$ cat config.mk
export PLATFORM = asap7
export DESIGN_NAME = fifo_wr_arbiter
export DESIGN_NICKNAME = d
export VERILOG_FILES = /design/src/rtl/fifo_wr_arbiter.sv
export SDC_FILE = /design/constraint.sdc
export NUM_CORES = 1
export LEC_CHECK = 0
export ABC_AREA = 1
export BUFFER_PORTS_ARGS = -buffer_cell BUFx4_ASAP7_75t_R
export CAP_MARGIN = 20
export CELL_PAD_IN_SITES_DETAIL_PLACEMENT = 1
export CELL_PAD_IN_SITES_GLOBAL_PLACEMENT = 1
export CORE_ASPECT_RATIO = 1.4
export CORE_MARGIN = 1.2
export CORE_UTILIZATION = 30
export CORNER = BC
export DETAILED_ROUTE_END_ITERATION = 6
export PLACE_DENSITY_LB_ADDON = 0.15
export RECOVER_POWER = 25
export SLEW_MARGIN = 20
export SYNTH_ARGS = -nofsm -noshare
export SYNTH_HDL_FRONTEND = slang
export SYNTH_SLANG_ARGS = --single-unit
$ cat constraint.sdc
# times in ps, capacitances in fF
create_clock -name clk -period 240 [get_ports clk]
set_input_delay 36 -clock clk [delete_from_list [all_inputs] [get_ports clk]]
set_output_delay 36 -clock clk [all_outputs]
set_load 2 [all_outputs]
$ cat src/rtl/fifo_wr_arbiter.sv
// fifo_wr_arbiter: round-robin arbiter that shares one FiFo write port among NUM_REQ producers.
// Optional macro FIFO_WR_ARBITER_STALL_CNT_EN adds a saturating 16-bit stall_cnt output.
//
// state | meaning
// IDLE  | no owner; pick the first valid requester at or after rr_ptr
// BURST | owner streams up to MAX_BURST words into the FiFo

module fifo_wr_arbiter #(
  parameter int NUM_REQ       = 4,
  parameter int DATA_BUS_SIZE = 32,
  parameter int MAX_BURST     = 4
) (
  input  logic                             clk,
  input  logic                             rst,
  input  logic [NUM_REQ-1:0]               req_valid,
  input  logic [NUM_REQ*DATA_BUS_SIZE-1:0] req_data,
  output logic [NUM_REQ-1:0]               req_ready,
  output logic [NUM_REQ-1:0]               grant,
  input  logic                             fifo_full,
  output logic                             fifo_wr,
  output logic [DATA_BUS_SIZE-1:0]         fifo_data_in,
  output logic                             busy
`ifdef FIFO_WR_ARBITER_STALL_CNT_EN
  ,
  output logic [15:0]                      stall_cnt
`endif
);

  localparam int PTR_W = $clog2(NUM_REQ);
  localparam int CNT_W = $clog2(MAX_BURST) + 1;
  localparam logic [CNT_W-1:0]   LAST_CNT = CNT_W'(MAX_BURST - 1);
  localparam logic [PTR_W-1:0]   LAST_REQ = PTR_W'(NUM_REQ - 1);
  localparam logic [NUM_REQ-1:0] ONE_HOT0 = {{(NUM_REQ-1){1'b0}}, 1'b1};

  typedef enum logic {IDLE, BURST} state_t;

  state_t                   state_q, state_d;
  logic [PTR_W-1:0]         rr_ptr_q, rr_ptr_d;
  logic [PTR_W-1:0]         owner_q, owner_d;
  logic [CNT_W-1:0]         burst_cnt_q, burst_cnt_d;
  logic [NUM_REQ-1:0]       grant_q, grant_d;
  logic [PTR_W-1:0]         sel_idx;
  logic                     sel_found;
  logic                     owner_valid;
  logic [DATA_BUS_SIZE-1:0] owner_data;
  logic                     do_release;

  // Round-robin scan starting at rr_ptr, wrapping around.
  always_comb begin
    sel_found = 1'b0;
    sel_idx   = '0;
    for (int i = 0; i < NUM_REQ; i++) begin
      if (!sel_found && req_valid[(int'(rr_ptr_q) + i) % NUM_REQ]) begin
        sel_found = 1'b1;
        sel_idx   = PTR_W'((int'(rr_ptr_q) + i) % NUM_REQ);
      end
    end
  end

  always_comb begin
    owner_valid = 1'b0;
    owner_data  = '0;
    for (int i = 0; i < NUM_REQ; i++) begin
      if (owner_q == PTR_W'(i)) begin
        owner_valid = req_valid[i];
        owner_data  = req_data[i*DATA_BUS_SIZE +: DATA_BUS_SIZE];
      end
    end
  end

  always_comb begin
    state_d      = state_q;
    rr_ptr_d     = rr_ptr_q;
    owner_d      = owner_q;
    burst_cnt_d  = burst_cnt_q;
    grant_d      = grant_q;
    req_ready    = '0;
    fifo_wr      = 1'b0;
    fifo_data_in = '0;
    do_release   = 1'b0;

    case (state_q)
      IDLE: begin
        if (sel_found) begin
          state_d     = BURST;
          owner_d     = sel_idx;
          grant_d     = ONE_HOT0 << sel_idx;
          burst_cnt_d = '0;
        end
      end

      BURST: begin
        for (int i = 0; i < NUM_REQ; i++) begin
          req_ready[i] = (owner_q == PTR_W'(i)) && !fifo_full;
        end
        fifo_wr      = owner_valid && !fifo_full;
        fifo_data_in = owner_data;

        // A gap in the owner's stream gives up the grant, even under backpressure.
        if (!owner_valid) begin
          do_release = 1'b1;
        end else if (fifo_wr) begin
          burst_cnt_d = burst_cnt_q + 1'b1;
          if (burst_cnt_q == LAST_CNT) begin
            do_release = 1'b1;
          end
        end

        if (do_release) begin
          state_d  = IDLE;
          grant_d  = '0;
          rr_ptr_d = (owner_q == LAST_REQ) ? '0 : owner_q + 1'b1;
        end
      end

      default: begin
        state_d = IDLE;
        grant_d = '0;
      end
    endcase
  end

  always_ff @(posedge clk or posedge rst) begin
    if (rst) begin
      state_q     <= IDLE;
      rr_ptr_q    <= '0;
      owner_q     <= '0;
      burst_cnt_q <= '0;
      grant_q     <= '0;
    end else begin
      state_q     <= state_d;
      rr_ptr_q    <= rr_ptr_d;
      owner_q     <= owner_d;
      burst_cnt_q <= burst_cnt_d;
      grant_q     <= grant_d;
    end
  end

  assign grant = grant_q;
  assign busy  = (state_q == BURST);

`ifdef FIFO_WR_ARBITER_STALL_CNT_EN
  always_ff @(posedge clk or posedge rst) begin
    if (rst) begin
      stall_cnt <= '0;
    end else if ((state_q == BURST) && owner_valid && fifo_full && (stall_cnt != 16'hFFFF)) begin
      stall_cnt <= stall_cnt + 16'd1;
    end
  end
`endif

endmodule
# Yosys cells after proc, flatten, opt, wreduce, memory -nomap -nowiden
# Cells that the tools add are included.
[classes]
addsub = 5
n_mul = 0
div = 0
magnitude_cmp = 4
eq_ne = 8
n_shift = 1
n_mux = 45
n_bitwise = 4
reduce_logical = 20
[ops]
columns = ["op", "count"]
rows = [
  ["32-bit 2-to-1 mux", 5],
  ["1-bit 2-to-1 mux", 22],
  ["3-bit by 4-bit < comparator with 1-bit output (second input constant)", 3],
  ["4-bit 2-to-1 mux", 3],
  ["2-bit 2-to-1 mux", 5],
  ["3-bit 2-to-1 mux", 3],
  ["1-bit binary-select mux with 2-bit select", 4],
  ["1-bit logical AND", 8],
  ["4-bit one-hot mux with 2 select lines", 1],
  ["2-bit by 1-bit inequality test with 1-bit output (second input constant)", 3],
  ["3-bit one-hot mux with 2 select lines", 1],
  ["2-bit AND reduction", 3],
  ["2-bit OR reduction", 3],
  ["2-bit by 1-bit adder with 2-bit output (second input constant)", 2],
  ["2-bit adder (second input constant)", 2],
  ["2-bit == test (second input constant)", 2],
  ["1-bit logical NOT", 4],
  ["1-bit by 2-bit left shift with 4-bit output (first input constant)", 1],
  ["3-bit by 1-bit adder with 3-bit output (second input constant)", 1],
  ["1-bit AND (first input constant)", 3],
  ["3-bit by 2-bit == test with 1-bit output (second input constant)", 1],
  ["2-bit by 3-bit < comparator with 1-bit output (second input constant)", 1],
  ["3-bit AND reduction", 1],
  ["2-bit by 1-bit == test with 1-bit output (second input constant)", 1],
  ["4 further kinds", 4],
]
[totals]
reg_bits = 12
latchBits = 0
ramBits = 0
mem_bits_ro = 0
input_bits = 135
output_inout_bits = 42
word_cells = 92
memories = 0

# Logic depth before layout (Yosys ltp)
# Gate-level depths: netlist (run 1).
[logic_depth]
depth_word = 17
ltp_mapped = 10
mapped_depth_nobuf = 9

# Worst setup path before layout (run 1)
# OpenSTA, ideal clock, no wires.
[synth_path]
path_type = "register to output"
start = "register owner_q[0]"
end = "output fifo_data_in[13]"
arrival_ps = 155.4
required_time_ps = 204.0
slack_ps = 48.6
path_stages_with_launch = 6
n_path_buf = 1
cell_sequence = "DFFASRHQNx1 > INVx1 > NOR2x1 > BUFx2 > AO22x1 > OA21x2"
[synth_between]
elab_chain_cells = 6
word_cells_on_any_way = 9
classes_between = "eq/ne (3); mux (5); reduce/logical (1)"
[synth_rtl]
columns = ["item", "line", "source"]
rows = [
  ["start: declaration", "39", "logic [PTR_W-1:0] owner_q, owner_d;"],
  ["start signal: assignment", "133", "owner_q <= owner_d;"],
  ["2-bit logical NOT", "64", "if (owner_q == PTR_W'(i)) begin"],
  ["32-bit 2-to-1 mux (3 in a row)", "64", ""],
  ["32-bit 2-to-1 mux (*)", "64", ""],
  ["32-bit 2-to-1 mux (*)", "82", "case (state_q)"],
  ["end: declaration", "21", "output logic [DATA_BUS_SIZE-1:0] fifo_data_in,"],
]
# Mark *: on every way between the ends. The rest lies on a longest branch, timed or not.

# Worst setup path in the final report (run 1)
[layout_path]
start = "register owner_q[1]"
end = "output fifo_data_in[13]"
# The elaborated chain is that of the path after synthesis.

==> flow_metrics.env, run 1 <==
export IMPL_synth_ff_type="DFFASRHQNx1"
export IMPL_detail_route_wl_per_cell_um=2.43
export IMPL_grt_pass1_vias=3404
export IMPL_grt_pass1_wl_um=1970
export IMPL_start_util_pct=31.2
export IMPL_fin_skew_ps=1.62
export IMPL_power_density_nw_per_um2=35100
export IMPL_fill_cells=769
export IMPL_cts_root_buf="BUFx4"
export IMPL_track_usage_pct=9.85
export IMPL_row_count=43
export IMPL_area_delta_synth_final_pct=74.2
export IMPL_grt_max_degree=37
export IMPL_crit_path_end_kind="output port"
export IMPL_setup_viol_count_final=19
export IMPL_hpwl_um=1060
export IMPL_period_share_pct=101
export IMPL_clkTransAtPathRegs_ps=13
export IMPL_mostFrequentLayoutCells="BUFx4, AO22x1, OA21x2"
export IMPL_violations="negative setup slack"
export IMPL_syn_cell_area_um2=30.7
export IMPL_cts_tree="built"
export IMPL_num_io_pins=177
export IMPL_grt_ovfl_total=0
export IMPL_dp_cells=520
export IMPL_critPathKind="register to output port"
export IMPL_first_pass_iters=3
export IMPL_clock_latency_ps=36
export IMPL_cts_sinks=12
export IMPL_power_w=0.00187
export IMPL_n_antenna_cell=0
export IMPL_async_flop_share_pct=100
export IMPL_hold_violations=0
export IMPL_tightest_slew_ps=75.2
export IMPL_ys_types=26
export IMPL_synth_seq_cells=12
export IMPL_power_ir_vdd_worst_uv=8340
export IMPL_die_area_um2=157
export IMPL_syn_inst=257
export IMPL_wirelength_um=1320
export IMPL_fin_util_pct=54.3
export IMPL_final_common_cell="BUFx4"
export IMPL_final_antenna_net_count=0
export IMPL_required_ps=204
export IMPL_avgSynthCellArea_um2=0.119
export IMPL_layout_drive_gt1_share_pct=60.0
export IMPL_cp_data_arrival_time_ps=206
export IMPL_cap_violations=0
export IMPL_drt_initial_drc_count=33
export IMPL_drc=0
export IMPL_layout_min_cycle_time_ps=242
export IMPL_p_leak_nw=31.4
export IMPL_layout_cells_non_filler=543
export IMPL_die_y_um=14.4
export IMPL_rsz0062_at_grt="yes"
export IMPL_fin_ws_ps=-1.54
export IMPL_hold_class="input pin to async pin"
export IMPL_cts_hold_buf=0
export IMPL_max_freq_mhz=4140
export IMPL_cts_buffers=3
export IMPL_nets=593
export IMPL_cts_path_max_buffers=2
export IMPL_core_area_um2=98.4
export IMPL_portBuffers=176
export IMPL_synth_warnings=1
export IMPL_die_w_um=10.9
export IMPL_synth_seq_area_share_pct=14.8
export IMPL_worst_path_max_fanout=7
export IMPL_via_per_inst=6.37
export IMPL_max_slew_margin_rel_pct=76.5
export IMPL_slew_violations=0
export IMPL_globalplace_congestion=0.576
export IMPL_vias=3459
export IMPL_worstSetupStartpointType="register"
export IMPL_htree_levels=1
export IMPL_status="finished, violations left"
[flip-flops by register name (all words and copies together), names as in the netlist]
register	count
grant	4
burst_cnt_q	3
owner_q	2
rr_ptr_q	2
busy	1
[layer usage]
layer,wire length [um],share of wire [%],track usage [%]
M7,0,0,0
M3,590,45,19.5
M4,158,12,3.71
M2,452,34,20.0
M5,117,8.9,4.78
M6,0,0,0
[cell type report]
type / count / area (um^2) / share of cell area [%]
Clock buffer: 4 / 0.481 / 0.900
Multi-Input combinational cell: 200 / 23.2 / 43.4
Tie cell: 12 / 0.525 / 0.982
Timing Repair Buffer: 204 / 20.9 / 39.2
Inverter: 25 / 1.27 / 2.37
Sequential cell: 12 / 4.55 / 8.51
Tap cell: 86 / 2.51 / 4.69
[power breakdown]
part | internal [W] | switching, W | total (W)
combinational | 0.000859 | 0.000798 | 0.00166
clock | 0.0000484 | 0.0000256 | 0.0000740
sequential | 0.000119 | 0.0000238 | 0.000143
total | 0.00103 | 0.000847 | 0.00187
[synthesized netlist by cell type, types with 6 or more instances]
cell / count / share of area, %
NAND2x1: 23 / 6.6
NOR2x2: 11 / 5.2
OA21x2: 36 / 12
BUFx2: 16 / 3.8
INVx1: 23 / 3.3
AOI21x1: 7 / 2.7
DFFASRHQNx1: 12 / 15
OAI21x1: 19 / 7.2
NOR2x1: 16 / 4.6
AND2x2: 6 / 1.7
AO22x1: 64 / 27
[worst max-delay path: stages (launching register included)]
cell and delay (ps):
DFFASRHQNx1 47, BUFx3 17, BUFx3 13, NOR2x2 13
BUFx3 21, AO22x1 19, OA21x2 17, BUFx4 19
[stage by stage]
step           TNS (ps)  cell area [um^2]  hold slack [ps]  setup WS, ps
2_1_floorplan         0              31.2             37.1          48.6
3_3_place_gp          0              50.8             39.4          12.6
3_5_place_dp          0              50.8             39.8          11.1
4_1_cts           -8.38              52.8             20.3         -1.78
5_1_grt            -242              53.5             20.5         -8.64
6_report          -13.0              53.5             19.9         -1.54
[cell families (layout without fill, tap and decap cells)]
kind of cell	count (synthesis)	in the layout	synth area share (%)
compound gates	133	133	51.8
simple gates	65	65	22.4
other cells	1	12	0.143
flops	12	12	14.8
xor+xnor	2	2	1.05
buf+inv	44	233	9.84
[final timing paths]
kind	from	end	slack (ps)	depth (start not counted)
setup / recovery	owner_q[1]	fifo_data_in[13]	-2	7
hold / removal	rst	grant[3]	20	2
setup reg to reg	rr_ptr_q[0]	grant[1]	27	11
hold reg to reg	burst_cnt_q[1]	burst_cnt_q[1]	40	1
max in group asynchronous	rst	owner_q[0]	206	2
min in group clk	fifo_full	burst_cnt_q[2]	23	3
[what timing repair did]
item                                    CTS  global route
hold endpoints to repair                  0             0
pin swaps                                 1             2
endpoints found under the setup margin   32            34
setup buffers                             7             6
gates resized for setup                  19             2
gates cloned                              5             1
Note: power is estimated with default switching activity, not from simulation.
==> run 2, diff against run 1 <==
--- a/config.mk
+++ b/config.mk
@@ -21,3 +21,4 @@
 export SYNTH_ARGS = -nofsm -noshare
 export SYNTH_HDL_FRONTEND = slang
 export SYNTH_SLANG_ARGS = --single-unit
+export TNS_END_PERCENT = 50
==> flow_metrics.env, run 2 (same netlist as run 1, synthesis figures left out) <==
export IMPL_clkTransAtPathRegs_ps=13
export IMPL_clkPwrFrac_pct=4.0
export IMPL_die_area_um2=157
export IMPL_detail_route_wl_per_cell_um=2.44
export IMPL_intPower_w=0.00100
export IMPL_mostFrequentLayoutCells="BUFx4, AO22x1, OA21x2"
export IMPL_fin_ws_ps=-1.43
export IMPL_via_per_inst=6.35
export IMPL_cts_buffers=3
export IMPL_globalplace_congestion=0.576
export IMPL_worst_path_max_fanout=7
export IMPL_hpwl_um=1060
export IMPL_p_leak_nw=31.0
export IMPL_wl_m4_um=155
export IMPL_portBuffers=176
export IMPL_cp_data_arrival_time_ps=205
export IMPL_core_area_um2=98.4
export IMPL_grt_max_degree=37
export IMPL_max_stage_delay_ps=47
export IMPL_crit_slowest_cell="DFFASRHQNx1"
export IMPL_max_freq_mhz=4140
export IMPL_switching_power_w=0.000841
export IMPL_htree_levels=1
export IMPL_die_w_um=10.9
export IMPL_status="finished, violations left"
export IMPL_area_delta_synth_final_pct=72.6
export IMPL_place_area_um2=50.8
export IMPL_track_usage_pct=9.85
export IMPL_drt_initial_drc_count=34
export IMPL_crit_start="owner_q[1]"
export IMPL_wl_m3_um=595
export IMPL_period_share_pct=101
export IMPL_nets=588
export IMPL_fill_cells=767
export IMPL_n_antenna_cell=0
export IMPL_power_density_nw_per_um2=34800
export IMPL_cts_root_buf="BUFx4"
export IMPL_path_buf_inv=4
export IMPL_power_w=0.00184
export IMPL_cp_depth=7
export IMPL_setup_viol_count_final=11
export IMPL_worstRegToRegCells=10
export IMPL_layout_min_cycle_time_ps=241
export IMPL_critPathTopFamily="buffers and inverters"
export IMPL_start_util_pct=31.2
export IMPL_cts_hold_buf=0
export IMPL_drc=0
export IMPL_fin_setup_tns_ps=-6.94
export IMPL_final_common_cell="BUFx4"
export IMPL_drt_m2_wl_um=452
export IMPL_grt_pass1_wl_um=1970
export IMPL_grt_ovfl_total=0
export IMPL_first_pass_iters=3
export IMPL_die_y_um=14.4
export IMPL_highest_layer="M5"
export IMPL_fin_skew_ps=1.62
export IMPL_grt_pass1_vias=3404
export IMPL_stdcell_area_um2=53.0
export IMPL_cts_sinks=12
export IMPL_tightest_slew_ps=75.5
export IMPL_crit_path_end_kind="output port"
export IMPL_final_antenna_net_count=0
export IMPL_num_io_pins=177
export IMPL_rsz0062_at_grt="yes"
export IMPL_cp_common_cell="BUFx3"
export IMPL_r2r_start="rr_ptr_q[0]"
export IMPL_sw_frac_of_total_pct=45.6
export IMPL_largest_register_ff_count=4
export IMPL_hold_class="input pin to async pin"
export IMPL_layout_drive_gt1_share_pct=59.5
export IMPL_cap_violations=0
export IMPL_required_ps=204
export IMPL_hold_violations=0
export IMPL_seqPwrFrac_pct=8.3
export IMPL_violations="negative setup slack"
export IMPL_pwr_share_comb_pct=87.7
export IMPL_multiInputGateArea_um2=23.2
export IMPL_cts_tree="built"
export IMPL_regToRegEndpoint="grant[1]"
export IMPL_worstSetupStartpointType="register"
export IMPL_crit_chain="BUFx3 > BUFx3 > NOR2x2 > BUFx3 > AO22x1 > OA21x2 > BUFx4"
export IMPL_rrSetupSlack_ps=9
export IMPL_clock_latency_ps=36
export IMPL_critPathKind="register to output port"
export IMPL_post_place_ws_ps=11.1
export IMPL_power_ir_vdd_worst_uv=7920
export IMPL_max_slew_margin_rel_pct=76.4
export IMPL_cts_path_max_buffers=2
export IMPL_slew_violations=0
export IMPL_row_count=43
export IMPL_final_seq_area_um2=4.55
export IMPL_wirelength_um=1310
export IMPL_vias=3417
run 2: cell types whose count changed in the layout (fill, tap and decap cells not counted), sizes merged:
cell,change
BUF,-5
run 2: area by class of cell:
class / count / share of cell area, %
Tap cell: 86 / 4.74
Sequential cell: 12 / 8.59
Inverter: 25 / 2.40
Timing Repair Buffer: 199 / 38.6
Tie cell: 12 / 0.991
Multi-Input combinational cell: 200 / 43.8
Clock buffer: 4 / 0.909
run 2: how the worst max path moves through the flow:
stage / end / slack [ps]
finish: fifo_data_in[20] / -1
global route: fifo_data_in[14] / -9
CTS: fifo_data_in[14] / -2
detailed placement: grant[0] / 11
global placement: grant[1] / 13
floorplan: fifo_data_in[13] / 49
run 2: repair_timing:
item                                    in CTS  in global routing
pin swaps                                    1                  1
gates resized for setup                     19                  2
gates cloned                                 5                  1
setup buffers                                7                  1
endpoints found under the setup margin      32                 34
endpoints found under the hold margin        0                  0
run 2: power by group through the flow:
stage	registers (W)	logic [W]	clock network, W
floorplan	0.000143	0.00111	0
global placement	0.000161	0.00152	0
detailed placement	0.000162	0.00152	0
CTS	0.000154	0.00162	0.0000747
global route	0.000155	0.00169	0.0000774
finish	0.000153	0.00162	0.0000740
run 2: worst reg2reg max path, stage delays in order, from the launching register on:
cell,delay [ps]
DFFASRHQNx1,66
BUFx6f,33
INVx8,12
NOR2x2,13
NOR2x2,11
NOR2x2,16
NAND2x1,18
NOR2x2,11
AOI21x1,15
NAND3x1,13
OAI21x1,10
run 2: per-stage QoR:
stage	util [%]	cells	hold WS, ps
3_3_place_gp	51.6	520	39.4
2_1_floorplan	-	268	37.1
6_report	53.8	538	19.9
5_1_grt	53.8	538	20.5
4_1_cts	53.6	536	20.3
3_5_place_dp	51.6	520	39.8
run 2: metal layers:
| layer | track usage [%] | vias up |
|---|---|---|
| M7 | 0 | - |
| M5 | 4.78 | 0 |
| M1 | - | 1308 |
| M2 | 20.0 | 1787 |
| M3 | 19.5 | 239 |
| M6 | 0 | 0 |
| M4 | 3.71 | 83 |
